==> src/rtl/ex_mem_reg.sv <==
// EX/MEM pipeline register implemented as a 2-entry skid FIFO.
// It also produces a one-cycle fetch redirect and a saturating back-pressure stall counter.
module ex_mem_reg #(
  parameter int unsigned XLEN    = 32,
  parameter int unsigned STALL_W = 16
) (
  input  logic               clk,
  input  logic               rst_n,
  input  logic               in_valid,
  output logic               in_ready,
  input  logic [XLEN-1:0]    alu_result,
  input  logic               zero,
  input  logic               branch_en,
  input  logic               branch_inv,
  input  logic               jump,
  input  logic [XLEN-1:0]    target,
  input  logic [XLEN-1:0]    pc_plus4,
  input  logic [4:0]         rd,
  input  logic               reg_we,
  input  logic               mem_we,
  input  logic               mem_re,
  input  logic [XLEN-1:0]    store_data,
  input  logic               flush,
  output logic               out_valid,
  input  logic               out_ready,
  output logic [XLEN-1:0]    out_wb_data,
  output logic [XLEN-1:0]    out_store_data,
  output logic [4:0]         out_rd,
  output logic               out_reg_we,
  output logic               out_mem_we,
  output logic               out_mem_re,
  output logic               redirect,
  output logic [XLEN-1:0]    redirect_pc,
  output logic [STALL_W-1:0] stall_cnt
);

  localparam int unsigned DEPTH = 2;

  logic [XLEN-1:0]    r_wb_data    [DEPTH];
  logic [XLEN-1:0]    r_store_data [DEPTH];
  logic [4:0]         r_rd         [DEPTH];
  logic [DEPTH-1:0]   r_reg_we;
  logic [DEPTH-1:0]   r_mem_we;
  logic [DEPTH-1:0]   r_mem_re;
  logic               r_wr_ptr;
  logic               r_rd_ptr;
  logic [1:0]         r_count;
  logic               r_redirect;
  logic [XLEN-1:0]    r_redirect_pc;
  logic [STALL_W-1:0] r_stall_cnt;

  logic               w_push;
  logic               w_pop;
  logic               w_taken;
  logic [XLEN-1:0]    w_wb_in;

  // Handshake status depends only on registered occupancy, never on out_ready.
  assign in_ready  = (r_count < 2'd2);
  assign out_valid = (r_count != 2'd0);

  assign w_push  = in_valid & in_ready & ~flush;
  assign w_pop   = out_valid & out_ready & ~flush;
  assign w_taken = jump | (branch_en & (zero ^ branch_inv));
  assign w_wb_in = jump ? pc_plus4 : alu_result;

  // Occupancy and the wrap-around pointers.
  always_ff @(posedge clk or negedge rst_n) begin
    if (!rst_n) begin
      r_count  <= 2'd0;
      r_wr_ptr <= 1'b0;
      r_rd_ptr <= 1'b0;
    end else if (flush) begin
      r_count  <= 2'd0;
      r_wr_ptr <= 1'b0;
      r_rd_ptr <= 1'b0;
    end else begin
      if (w_push) r_wr_ptr <= ~r_wr_ptr;
      if (w_pop)  r_rd_ptr <= ~r_rd_ptr;
      case ({w_push, w_pop})
        2'b10:   r_count <= r_count + 2'd1;
        2'b01:   r_count <= r_count - 2'd1;
        default: r_count <= r_count;
      endcase
    end
  end

  // Entry storage.
  always_ff @(posedge clk or negedge rst_n) begin
    if (!rst_n) begin
      for (int i = 0; i < DEPTH; i++) begin
        r_wb_data[i]    <= '0;
        r_store_data[i] <= '0;
        r_rd[i]         <= 5'd0;
      end
      r_reg_we <= '0;
      r_mem_we <= '0;
      r_mem_re <= '0;
    end else if (w_push) begin
      r_wb_data[r_wr_ptr]    <= w_wb_in;
      r_store_data[r_wr_ptr] <= store_data;
      r_rd[r_wr_ptr]         <= rd;
      r_reg_we[r_wr_ptr]     <= reg_we;
      r_mem_we[r_wr_ptr]     <= mem_we;
      r_mem_re[r_wr_ptr]     <= mem_re;
    end
  end

  assign out_wb_data    = r_wb_data[r_rd_ptr];
  assign out_store_data = r_store_data[r_rd_ptr];
  assign out_rd         = r_rd[r_rd_ptr];
  assign out_reg_we     = r_reg_we[r_rd_ptr];
  assign out_mem_we     = r_mem_we[r_rd_ptr];
  assign out_mem_re     = r_mem_re[r_rd_ptr];

  // Redirect pulses for one cycle after a taken push; the target is held until the next one.
  always_ff @(posedge clk or negedge rst_n) begin
    if (!rst_n) begin
      r_redirect    <= 1'b0;
      r_redirect_pc <= '0;
    end else begin
      r_redirect <= w_push & w_taken;
      if (w_push && w_taken) r_redirect_pc <= target;
    end
  end

  assign redirect    = r_redirect;
  assign redirect_pc = r_redirect_pc;

  // Saturating count of cycles where MEM holds off a valid entry.
  always_ff @(posedge clk or negedge rst_n) begin
    if (!rst_n) begin
      r_stall_cnt <= '0;
    end else if (out_valid && !out_ready && !flush && !(&r_stall_cnt)) begin
      r_stall_cnt <= r_stall_cnt + STALL_W'(1);
    end
  end

  assign stall_cnt = r_stall_cnt;

endmodule

==> config.mk <==
export PLATFORM = asap7
export DESIGN_NAME = ex_mem_reg
export DESIGN_NICKNAME = d
export VERILOG_FILES = /design/src/rtl/ex_mem_reg.sv
export SDC_FILE = /design/constraint.sdc
export NUM_CORES = 1
export LEC_CHECK = 0
export ABC_AREA = 1
export BUFFER_PORTS_ARGS = -buffer_cell BUFx2_ASAP7_75t_R
export CAP_MARGIN = 30
export CORE_ASPECT_RATIO = 1.75
export CORE_MARGIN = 1
export CORE_UTILIZATION = 50
export CORNER = BC
export DETAILED_ROUTE_END_ITERATION = 8
export PLACE_DENSITY = 0.78
export REMOVE_ABC_BUFFERS = 1
export SLEW_MARGIN = 5
export SYNTH_ARGS = -nofsm -noshare
export SYNTH_HDL_FRONTEND = slang
export SYNTH_SLANG_ARGS = --single-unit
==> constraint.sdc <==
# times in ps, capacitances in fF
create_clock -name clk -period 200 [get_ports clk]
set_clock_uncertainty 20 [all_clocks]
set_input_delay 50 -clock clk [delete_from_list [all_inputs] [get_ports clk]]
set_output_delay 50 -clock clk [all_outputs]
set_load 5 [all_outputs]
* Word-level counts from Yosys, hierarchy flattened
Cells that the tools add are included.
** Operators by class
- Add/subtract/negate cells :: 3
- Magnitude comparators :: 7
- Equality and inequality tests :: 2
- Multiplexer cells :: 34
- Bitwise gates (word level) :: 13
- Reductions and logical operators :: 14
** Operators with widths (number)
- two-way mux 32 bit :: 8
- bitwise mux 64 bit :: 2
- demux 32 bit (select 1 bit) :: 1
- two-way mux 5 bit :: 4
- adder 16 x 1 -> 16 bit (second input constant) :: 1
- AND reduction 16 bit :: 1
- two-way mux 1 bit :: 11
- bitwise mux 10 bit :: 1
- bitwise AND 1 bit :: 6
- bitwise mux 2 bit :: 3
- logical AND 1 bit :: 6
- nonzero test 2 bit :: 3
- demux 5 bit (select 1 bit) :: 1
- greater-or-equal comparator 2 bit (second input constant) :: 2
- less-than comparator 1 x 2 -> 1 bit (second input constant) :: 2
- NOT 1 -> 2 bit :: 2
- case mux 2 bit (2 select lines) :: 1
- zero test 1 bit :: 3
- NOT 1 bit :: 3
- nonzero test 3 bit :: 1
- adder 2 x 1 -> 2 bit (second input constant) :: 1
- equality test 2 x 1 -> 1 bit (second input constant) :: 1
- equality test 2 bit (second input constant) :: 1
- less-than comparator 2 x 1 -> 1 bit (second input constant) :: 1
- 7 further kinds :: 7
** Word-level totals
- Register bits :: 197
- Input bits :: 145
- Word-level logic and storage cells :: 88

* Depth between registers and ports, before layout
Gate-level depths: netlist of the first run.
- Depth after elaboration :: 6
- Gate-level depth with buffers :: 7
- Gate-level depth less buffers :: 7

* Least setup slack after synthesis of the first run
OpenSTA, ideal clock, no wires.
- Path type :: register to register
- From :: register r_count[1]
- To :: register r_stall_cnt[0] (netlist: stall_cnt[0])
- Setup time :: 14.8 ps
- Arrival :: 199.5 ps
- Data required time :: 165.2 ps
- Slack :: -34.3 ps
- Cell stages (with the launch flop) :: 5
- Buffers on the path :: 0
- Cell sequence :: DFFASRHQNx1 NAND2x1 NAND2x2 AOI21x1 XOR2x2
** Between the ends
- Longest elaborated chain between the ends :: 4
** RTL lines
- start, declared :: line 47 : logic [1:0] r_count;
- start signal, assigned :: line 80 : 2'b10: r_count <= r_count + 2'd1;
- start signal, assigned :: line 81 : 2'b01: r_count <= r_count - 2'd1;
- start signal, assigned :: line 82 : default: r_count <= r_count;
- nonzero test 2 bit :: line 59 : assign out_valid = (r_count != 2'd0);
- net out_valid :: line 24 : output logic out_valid,
- logical AND 1 bit (3 in series) :: line 133 : end else if (out_valid && !out_ready && !flush && !(&r_stall_cnt)) begin
- end signal, assigned :: line 134 : r_stall_cnt <= r_stall_cnt + STALL_W'(1);
- end, declared :: line 50 : logic [STALL_W-1:0] r_stall_cnt;
The timed path passes the listed nets, and every way through them passes these cells.
A chain may end at the register's enable or synchronous reset.

* Worst setup path in the final report of the first run
- From :: register r_rd_ptr
- To :: output port out_wb_data[0]
** Between the ends
- Longest elaborated chain between the ends :: 4
** RTL lines
- start, declared :: line 46 : logic r_rd_ptr;
- start signal, assigned :: line 78 : if (w_pop) r_rd_ptr <= ~r_rd_ptr;
- NOT 1 -> 2 bit (not written as such) :: line 108 : assign out_wb_data = r_wb_data[r_rd_ptr];
- two-way mux 32 bit (not written as such) (3 in series) :: line 108
- end, declared :: line 26 : output logic [XLEN-1:0] out_wb_data,
Every way passes these cells. The select of a mux whose other input is x is not followed.

==> metrics.log, run 1 <==
INFO  metric synthDominantAreaCellType = DFFASRHQNx1
INFO  metric core_area = 296 um2
INFO  metric worst_pin_slew = about 96 ps
INFO  metric synth_flop_cell = DFFASRHQNx1
INFO  metric grt_first_pass_wirelength = 5780 um
INFO  metric drt-m2-wl = 1240 um
INFO  metric complex_gate_fraction_of_the_synthesized_area = 18.5%
INFO  metric area.growth.synth_to_final = 56.2%
INFO  metric timing_worst_setup_path_type = flop to output pin
INFO  metric failed_checks = setup timing
INFO  metric design.portCount = 268
INFO  metric width_of_the_die = 15.1 um
INFO  metric ff2ff_path_depth = 8
INFO  metric route.antenna.remaining_nets = 0
INFO  metric synthesis.instances = 1,135
INFO  metric syn-mean-instance-area = 0.132 um2
INFO  metric cts_tree = done
INFO  metric synth.cell_area = 150 um2
INFO  metric layout-drive-gt1-share = about 42%
INFO  metric number_of_diodes_added_for_antenna_fixing = 0
INFO  metric synth_xor_xnor_area_share = approximately 1.1%
INFO  metric setup_repair_after_global_routing_missed_its_margin = yes
INFO  metric postLayoutCoreUtil = between 70% and 80%
INFO  metric timing.max_cap.violations = 0
INFO  metric setup_viol_count_final = approximately 230
INFO  metric worst_slack = -72.4 ps
INFO  metric routed_wl = between 4000 and 5000 um
INFO  metric power.total = a little over 9000 uW
INFO  metric yosys.area.top_type_share = around half
INFO  metric layout.nets = 2,083
INFO  metric synth_async_sr_flop_share = 100%
INFO  metric hp-class = input port to flop
INFO  metric ir_worst_vdd = approximately 15,000 uV
INFO  metric outcome = finished, violations left
INFO  metric htree_num_levels = 4
INFO  metric pwr_density_cell = 39,900 mW/mm2
INFO  metric post_synth_num_cell_types = 20
INFO  metric detailroute.wirelength.m4 = 525 um
INFO  metric cp_max_fo = 7
INFO  metric cts_root_buffer = BUFx8
INFO  metric cell_area_after_placement = approximately 190 um2
INFO  metric p_leak = 0.132 uW
INFO  metric wl_m3 = 2350 um
INFO  metric drt_pre_antenna_iters = 5
INFO  metric final.min_clock_period = approximately 270 ps
INFO  metric drt_iter0_drc = 294
INFO  metric fin_crit_sh = 136%
INFO  metric ys_top_cells_by_count = NOR2x1, AO21x1, DFFASRHQNx1
INFO  metric die_h = between 20 and 25 um
INFO  metric rr_startpoint = r_count[1]
INFO  metric critical_path_arrival = about 200 ps
INFO  metric post_synth_fa_ha_maj_area_fraction = 0%
INFO  metric drc = 0
INFO  metric num_rows = 84
INFO  metric cts_made_buffers = 17
INFO  metric vias_in_the_first_global_route = 12,000
INFO  metric route.top_layer_used = M5
INFO  metric post-synth-top-count-cell = NOR2x1
INFO  metric synth.yosys.warnings = 1
INFO  metric cts.clk_slew.worst_paths = approximately 16 ps
INFO  metric grt_util_all_layers = approximately an eighth
INFO  metric synthSimpleGateAreaFrac = between 20% and 30%
INFO  metric timing_hold_violations_final = 0
INFO  metric ys_seq_elements = 197
INFO  metric io_buffer_count = 267
INFO  metric final_max_slew_viol_count = 0
INFO  metric layout.cell_area.non_filler = roughly 230 um2
INFO  metric start_util = between 50% and 60%
INFO  metric r2r-end = r_store_data[54]
INFO  metric post_drt_wl_per_cell = 2.02 um
INFO  metric route.vias.total = roughly 13,000
INFO  metric maxClockFrequency = ~3700 MHz
INFO  metric placed_cells_incl_taps = 1,786
INFO  metric clock_latency = 62 ps
INFO  metric dominant_combinational_cell_family_by_area_after_synthesis = simple AND/OR/NAND/NOR gates
INFO  metric post_drt_via_cell_ratio = between 6 and 7
INFO  metric global_route.overflow_total = 0
INFO  metric gpl.final_weighted_congestion = 0.573
INFO  metric ys_top_cells_by_area = DFFASRHQNx1, NOR2x1, AO21x1
INFO  metric worstSetupStartpointType = flop
INFO  metric detailed_place_hpwl = between 2000 and 2500 um
INFO  metric layoutNonFillerInstCount = 2,118
INFO  metric critical_path.startpoint = r_rd_ptr
INFO  metric grt_start_max_net_pins = 35
INFO  metric cts.path.max_buffers = 2
INFO  metric timing.critical_path.to_type = output pin
INFO  metric endpoint = out_wb_data[0]
INFO  metric design.die.area = 376 um2
INFO  metric critPathRequiredTime = 130 ps
INFO  metric flop_to_flop_setup_slack = -14 ps
INFO  metric yosysSeqAreaShare = 49.7%
INFO  metric slew_headroom = 70.1%
INFO  metric cts_num_sinks = 197
-- cells by family (layout without fill, tap and decap cells) --
logic type | after synthesis | count (layout)
AO/OA/AOI/OAI | 302 | 302
XOR/XNOR | 10 | 10
buffers and inverters | 258 | 868
flip-flops | 197 | 197
other | 1 | 197
AND/OR/NAND/NOR | 367 | 376
-- what timing repair did --
action | CTS | global route
setup buffers | 68 | 44
endpoints found under the setup margin | 124 | 289
cloned | 3 | 37
hold endpoints to repair | 130 | 4
hold buffers | 148 | 4
pin swaps | 6 | 21
resized for setup | 124 | 222
-- registers in the layout, summed over array words and instances, names as in the netlist --
name	flops
r_count	2
r_mem_re	2
r_mem_we	2
r_rd	10
r_rd_ptr	1
r_reg_we	2
r_store_data	64
r_wb_data	64
r_wr_ptr	1
redirect	1
redirect_pc	32
stall_cnt	16
-- power by group --
| group | leakage (uW) | switching [uW] | total (uW) | internal [uW] |
|---|---|---|---|---|
| registers | 0.0229 | 680 | 3120 | 2440 |
| logic | 0.102 | 2330 | 4680 | 2350 |
| clock network | 0.00688 | 672 | 1550 | 881 |
-- how the worst min path moves through the flow --
stage	start	endpoint	slack, ps	depth (start not counted)
after floorplan	rst_n	r_count[0]	13	0
after global placement	redirect_pc[15]	redirect_pc[15]	19	1
after detailed placement	redirect_pc[9]	redirect_pc[9]	19	1
after CTS	alu_result[1]	r_wb_data[33]	0.007	5
after global routing	alu_result[5]	r_wb_data[5]	-0.2	5
final	alu_result[5]	r_wb_data[5]	0.3	5
-- metrics by stage --
stage	TNS, ps	setup WS, ps	hold slack, ps
2_1_floorplan	-76214	-326	13.1
3_3_place_gp	-532	-8.22	19.1
3_5_place_dp	-856	-9.15	19.3
4_1_cts	-6214	-72.8	0.00703
5_1_grt	-7356	-80.9	-0.245
6_report	-5997	-72.4	0.270
-- area by class of cell --
cell class | count | area (um2)
timing repair buffer | 641 | 59.2
clock inverter | 12 | 2.35
tie | 197 | 8.62
multi-input combinational | 688 | 70.0
inverter | 196 | 9.03
sequential | 197 | 74.7
clock buffer | 19 | 5.77
tap | 168 | 4.90
fill | 1169 | 61.8
-- per-layer routing --
| layer | global-route usage (%) | vias to the layer above |
|---|---|---|
| M7 | 0 | - |
| M6 | 0 | 0 |
| M5 | 3.40 | 0 |
| M4 | 4.61 | 187 |
| M3 | 26.4 | 1093 |
| M2 | 23.4 | 6967 |
| M1 | - | 4893 |
-- layout by cell type (no fill, tap or decap), types with 41 or more instances in the layout --
cell / instances
TIEHIx1: 197
BUFx3: 194
BUFx2: 345
NOR2x2: 85
NOR2x1: 229
BUFx6f: 68
INVx1: 178
DFFASRHQNx1: 197
AOI21x1: 41
AO21x1: 253
-- worst max-delay path: stages (launching register included) --
cell and delay (ps):
DFFASRHQNx1 46, BUFx3 18, BUFx12f 15, BUFx12f 16, NOR2x2 8, AO21x1 19
BUFx3 18
Power figures use the tool's default switching activity.
==> run 2, diff against run 1 <==
--- a/config.mk
+++ b/config.mk
@@ -8,12 +8,11 @@
 export ABC_AREA = 1
 export BUFFER_PORTS_ARGS = -buffer_cell BUFx2_ASAP7_75t_R
 export CAP_MARGIN = 30
-export CORE_ASPECT_RATIO = 1.75
 export CORE_MARGIN = 1
 export CORE_UTILIZATION = 50
 export CORNER = BC
 export DETAILED_ROUTE_END_ITERATION = 8
-export PLACE_DENSITY = 0.78
+export PLACE_DENSITY = 0.87
 export REMOVE_ABC_BUFFERS = 1
 export SLEW_MARGIN = 5
 export SYNTH_ARGS = -nofsm -noshare
==> run 2 against run 1 <==
Against the previous run: the flow still finishes with violations (setup timing); critical path depth fell by 1; final area rose by 1.2%; setup slack worse by 11 ps; clock-buffer cell count did not move; first-iteration DRC count is 3.7% lower; maximum frequency is 3.9% lower; die area decreased by 0.73%; clock power shrank 15%; via count increased by 9.3%; critical path type unchanged.
==> metrics.log, run 2 (synthesized netlist as in run 1, its figures left out) <==
INFO  metric mostFrequentLayoutCell = BUFx2
INFO  metric hp-class = input port to flop
INFO  metric final_cell_mix = BUFx2, NOR2x1, AO21x1, BUFx3
INFO  metric cts_num_sinks = 197 (unchanged)
INFO  metric hold-path-cell-count = 4 (-1)
INFO  metric grt_util_all_layers = 13.1% (+1.2 points)
INFO  metric fin_crit_sh = 142% (+5.6 points)
INFO  metric area.growth.synth_to_final = 58.0%
INFO  metric setup_viol_count_final = 316 (+36%)
INFO  metric drt_iter0_drc = 283 (-3.7%)
INFO  metric cts.path.max_buffers = 2 (unchanged)
INFO  metric p_leak = 0.133 uW (+1.0%)
INFO  metric route.antenna.remaining_nets = 0 (unchanged)
INFO  metric global_route.overflow_total = 0 (unchanged)
INFO  metric timing.critical_path.to_type = output pin
INFO  metric cts.clk_slew.worst_paths = 20 ps (+4 ps)
INFO  metric number_of_diodes_added_for_antenna_fixing = 0 (unchanged)
INFO  metric critical_path_arrival = 214 ps (+11 ps)
INFO  metric layout.nets = 2,173 (+4.3%)
INFO  metric drc = 0 (unchanged)
INFO  metric post_drt_via_cell_ratio = 6.63 (+6.9%)
INFO  metric failed_checks = setup timing
INFO  metric start_util = 51.1% (+0.42 points)
INFO  metric ir_worst_vdd = 18,400 uV (+19%)
INFO  metric cts_made_buffers = 17 (unchanged)
INFO  metric num_rows = 63 (-25%)
INFO  metric gpl.final_weighted_congestion = 0.549 (-4.1%)
INFO  metric die_h = 19.3 um (-22%)
INFO  metric core_area = 294 um2 (-0.83%)
INFO  metric outcome = finished, violations left
INFO  metric placed_cells_incl_taps = 1,744 (-2.4%)
INFO  metric worst_slack = -83.6 ps (-11.1 ps)
INFO  metric cts_tree = done
INFO  metric setup_tns = -7886 ps (-1889 ps)
INFO  metric route.vias.total = 14,400 (+9.3%)
INFO  metric ff2ff_path_depth = 8 (unchanged)
INFO  metric layout.filler_cells = 1,014 (-13%)
INFO  metric postLayoutCoreUtil = 80.7% (+1.6 points)
INFO  metric timing_hold_violations_final = 0 (unchanged)
INFO  metric timing.max_cap.violations = 0 (unchanged)
INFO  metric io_buffer_count = 267 (unchanged)
INFO  metric vias_in_the_first_global_route = 12,600 (+4.6%)
INFO  metric layoutNonFillerInstCount = 2,167 (+2.3%)
INFO  metric clock_latency = 66 ps (+4 ps)
INFO  metric cp_max_fo = 17 (+10)
INFO  metric cts_root_buffer = BUFx4
INFO  metric design.die.area = 374 um2 (-0.73%)
INFO  metric worst_hold_slack_after_final_layout = 0.543 ps (+0.274 ps)
INFO  metric final.min_clock_period = 284 ps (+11.1 ps)
INFO  metric design.portCount = 268 (unchanged)
INFO  metric grt_first_pass_wirelength = 6250 um (+8.2%)
INFO  metric final_max_slew_viol_count = 0 (unchanged)
INFO  metric setup_repair_after_global_routing_missed_its_margin = yes
INFO  metric slew_headroom = 77.1% (+7.0 points)
INFO  metric layout-drive-gt1-share = 43.4% (+1.1 points)
INFO  metric maxClockFrequency = 3530 MHz (-3.9%)
INFO  metric critPathRequiredTime = 130 ps (about the same)
INFO  metric width_of_the_die = 19.3 um (+28%)
INFO  metric post_drt_wl_per_cell = 2.33 um (+15%)
INFO  metric pwr_density_cell = 38,600 mW/mm2 (-3.4%)
INFO  metric timing_worst_setup_path_type = flop to output pin
INFO  metric worst_pin_slew = 73.3 ps (-22.4 ps)
INFO  metric htree_num_levels = 4 (unchanged)
INFO  metric routed_wl = 5040 um (+18%)
INFO  metric detailed_place_hpwl = 2490 um (+2.0%)
INFO  metric worstSetupStartpointType = flop
INFO  metric drt_pre_antenna_iters = 4 (-1)
INFO  metric grt_start_max_net_pins = 35 (unchanged)
==> run 2: report_power, final <==
group | leakage (uW) | total [uW] | internal, uW | switching [uW]
clock network | 0.00531 | 1320 | 618 | 699
logic | 0.105 | 4730 | 2350 | 2380
registers | 0.0229 | 3110 | 2430 | 671
==> run 2: final timing paths <==
| kind | startpoint | to | slack, ps |
|---|---|---|---|
| setup / recovery | r_rd_ptr | out_store_data[28] | -84 |
| hold reg to reg | redirect_pc[3] | redirect_pc[3] | 32 |
| hold / removal | store_data[6] | r_store_data[6] | 0.5 |
| max in group asynchronous | rst_n | r_store_data[49] | 122 |
| min in group asynchronous | rst_n | r_wb_data[24] | 6 |
| setup reg to reg | r_count[1] | r_wb_data[53] | -19 |
==> run 2: what timing repair did <==
item,CTS,global route
resized for setup,160,150
setup endpoints to repair,124,241
setup buffers,68,77
endpoints found under the hold margin,151,19
pin swaps,13,23
hold buffers,204,12
cloned,0,33
==> run 2: final cells by class <==
cell class	count	area, um2	area share (%)
clock buffer	19	3.83	1.62
clock inverter	13	3.94	1.66
inverter	196	9.03	3.80
multi-input combinational	684	67.7	28.5
sequential	197	74.7	31.5
tap	126	3.67	1.55
tie	197	8.62	3.63
timing repair buffer	735	65.8	27.7
==> run 2: critical path: stages (launching register included) <==
cell and delay (ps):
DFFASRHQNx1 50, BUFx6f 20, BUFx12f 19, NOR2x1 13, AO21x1 17, BUFx3 17
==> run 2: metal layers <==
metal	wire, um	track usage, %
M4	771	4.60
M6	0	0
M3	2640	28.2
M2	1400	27.6
M5	226	3.44
M7	0	0
==> run 2: through the flow <==
step	total power (uW)	cell area (um2)	setup slack (ps)
2_1_floorplan	5870	154	-326
3_3_place_gp	6670	187	-8.21
3_5_place_dp	6720	187	-9.19
4_1_cts	8480	219	-76.6
5_1_grt	9350	237	-87.6
6_report	9150	237	-83.6
==> run 3, diff against run 2 <==
--- a/config.mk
+++ b/config.mk
@@ -9,10 +9,10 @@
 export BUFFER_PORTS_ARGS = -buffer_cell BUFx2_ASAP7_75t_R
 export CAP_MARGIN = 30
 export CORE_MARGIN = 1
-export CORE_UTILIZATION = 50
+export CORE_UTILIZATION = 60
 export CORNER = BC
 export DETAILED_ROUTE_END_ITERATION = 8
-export PLACE_DENSITY = 0.87
+export PLACE_DENSITY = 0.95
 export REMOVE_ABC_BUFFERS = 1
 export SLEW_MARGIN = 5
 export SYNTH_ARGS = -nofsm -noshare
==> constraint.sdc (replaced) <==
# times in ps, capacitances in fF
create_clock -name clk -period 330 [get_ports clk]
set_clock_uncertainty 20 [all_clocks]
set_input_delay 82.5 -clock clk [delete_from_list [all_inputs] [get_ports clk]]
set_output_delay 82.5 -clock clk [all_outputs]
set_load 5 [all_outputs]
==> run 3 against run 2 <==
Against the previous run: the run still ends with setup timing unresolved; non-clock buffer count fell by 436; clock-buffer cell count shrank 1; clock power fell by 44%; die area is 15% lower; critical path depth is the same; utilization shrank 3.8 points; critical path type unchanged; largest power group unchanged; sequential cell count unchanged.
==> metrics.log, run 3 (synthesized netlist as in run 1, its figures left out) <==
INFO  metric io_buffer_count = 267 (unchanged)
INFO  metric failed_checks = setup timing
INFO  metric cts_tree = done
INFO  metric hp-class = input port to asynchronous set/reset pin
INFO  metric setup_viol_count_final = 21 (-93%)
INFO  metric critical_path_arrival = 248 ps (+35 ps)
INFO  metric timing.critical_path.to_type = output pin
INFO  metric route.vias.total = 10,900 (-24%)
INFO  metric slew_headroom = 53.6% (-24 points)
INFO  metric flop_to_flop_setup_slack = 92 ps (+111 ps)
INFO  metric layout-drive-gt1-share = 23.4% (-20 points)
INFO  metric worstSetupStartpointType = flop
INFO  metric final_max_slew_viol_count = 0 (unchanged)
INFO  metric final_cell_mix = NOR2x1, BUFx2, AO21x1
INFO  metric timing.max_cap.violations = 0 (unchanged)
INFO  metric worst_hold_slack_after_final_layout = 6.40 ps (+5.86 ps)
INFO  metric rr_startpoint = r_count[1]
INFO  metric cts.clk_slew.worst_paths = 16 ps (-5 ps)
INFO  metric setup_repair_after_global_routing_missed_its_margin = yes
INFO  metric die_h = 17.8 um (-7.8%)
INFO  metric cp_max_fo = 40 (+23)
INFO  metric critical_path.startpoint = r_rd_ptr
INFO  metric pwr_density_cell = 25,200 mW/mm2 (-35%)
INFO  metric start_util = 60.8% (+9.7 points)
INFO  metric width_of_the_die = 17.8 um (-7.8%)
INFO  metric timing_worst_setup_path_type = flop to output pin
INFO  metric num_rows = 58 (-7.9%)
INFO  metric grt_start_max_net_pins = 81 (+130%)
INFO  metric cts_num_sinks = 197 (unchanged)
INFO  metric r2r-end = r_reg_we[0]
INFO  metric routed_wl = 3140 um (-38%)
INFO  metric postLayoutCoreUtil = 76.9% (-3.8 points)
INFO  metric worst_pin_slew = 149 ps (+75.2 ps)
INFO  metric vias_in_the_first_global_route = 10,500 (-17%)
INFO  metric ff2ff_path_depth = 5 (-3)
INFO  metric ir_worst_vdd = 12,600 uV (-31%)
INFO  metric core_area = 247 um2 (-16%)
INFO  metric mostFrequentLayoutCell = NOR2x1
INFO  metric post_drt_wl_per_cell = 1.83 um (-21%)
INFO  metric drt_pre_antenna_iters = 4 (unchanged)
INFO  metric p_leak = 0.0862 uW (-35%)
INFO  metric critPathRequiredTime = 228 ps (+98 ps)
INFO  metric maxClockFrequency = 2850 MHz
INFO  metric fin_crit_sh = 106%
INFO  metric cts.path.max_buffers = 2 (unchanged)
INFO  metric layout.nets = 1,732 (-20%)
INFO  metric global_route.overflow_total = 0 (unchanged)
INFO  metric design.portCount = 268 (unchanged)
INFO  metric cts_hold_repair.buffers = 0 (-100%)
INFO  metric final.min_clock_period = 351 ps
INFO  metric cts_root_buffer = BUFx4
INFO  metric route.antenna.remaining_nets = 0 (unchanged)
INFO  metric cts_made_buffers = 17 (unchanged)
INFO  metric post_drt_via_cell_ratio = 6.35 (-4.2%)
INFO  metric area.growth.synth_to_final = 26.5%
INFO  metric outcome = finished, violations left
INFO  metric gpl.final_weighted_congestion = 0.562 (+2.4%)
INFO  metric worst_slack = -20.8 ps (+62.8 ps)
INFO  metric clock_latency = 65 ps (about the same)
INFO  metric drt_iter0_drc = 168 (-41%)
INFO  metric grt_first_pass_wirelength = 5040 um (-19%)
INFO  metric number_of_diodes_added_for_antenna_fixing = 0 (unchanged)
INFO  metric timing_hold_violations_final = 0 (unchanged)
INFO  metric grt_util_all_layers = 11.9% (-1.2 points)
INFO  metric design.die.area = 318 um2 (-15%)
INFO  metric drc = 0 (unchanged)
INFO  metric detailed_place_hpwl = 2330 um (-6.2%)
INFO  metric detailedPlace.worstSlack = 63.4 ps (+72.6 ps)
INFO  metric htree_num_levels = 4 (unchanged)
run 3: metal layers:
| layer | share of wire (%) | wire length, um | GRT usage [%] | up-vias |
|---|---|---|---|---|
| M1 | - | - | - | 4176 |
| M2 | 32 | 994 | 27.0 | 5738 |
| M3 | 50 | 1550 | 23.7 | 854 |
| M4 | 15 | 480 | 5.25 | 127 |
| M5 | 3.4 | 107 | 2.87 | 0 |
| M6 | 0 | 0 | 0 | 0 |
| M7 | 0 | 0 | 0 | - |
run 3: layout make-up:
| cell class | instances | area (um2) |
|---|---|---|
| multi-input cells | 679 | 63.3 |
| repair buffers | 299 | 24.0 |
| inverters | 196 | 8.63 |
| flip-flops and latches | 197 | 74.7 |
| clock buffers | 18 | 3.54 |
| fillers | 1123 | 57.0 |
| tie cells | 197 | 8.62 |
| well taps | 116 | 3.38 |
| clock inverters | 14 | 3.75 |
run 3: how the worst max path moves through the flow:
| stage | end |
|---|---|
| 5_1_grt | out_wb_data[7] |
| 3_3_place_gp | r_store_data[61] |
| 4_1_cts | out_wb_data[22] |
| 2_1_floorplan | out_rd[0] |
| 3_5_place_dp | r_wb_data[15] |
| 6_report | out_wb_data[7] |
run 3: worst max-delay path, stage by stage (launching register included):
cell and delay, ps:
DFFASRHQNx1 55, BUFx3 21, BUFx16f 16, NOR2x1 19, AO21x1 19, BUFx2 21
run 3: timing repair:
item                                    CTS  global route
setup buffers                             0             5
gates resized for setup                   0            19
endpoints found under the setup margin    0            54
run 3: metrics by stage:
| stage | instances | power, uW | TNS (ps) | area [um2] |
|---|---|---|---|---|
| after CTS | 1710 | 4740 | 0 | 188 |
| after floorplan | 1269 | 3590 | -48045 | 154 |
| final | 1716 | 4780 | -176 | 190 |
| after global placement | 1678 | 3960 | 0 | 181 |
| after detailed placement | 1678 | 4000 | 0 | 181 |
| after global routing | 1716 | 4920 | -338 | 190 |
run 3: report_power, final:
part | internal (uW) | leakage [uW] | switching, uW
logic | 971 | 0.0585 | 1210
registers | 1480 | 0.0229 | 379
clock network | 344 | 0.00485 | 398
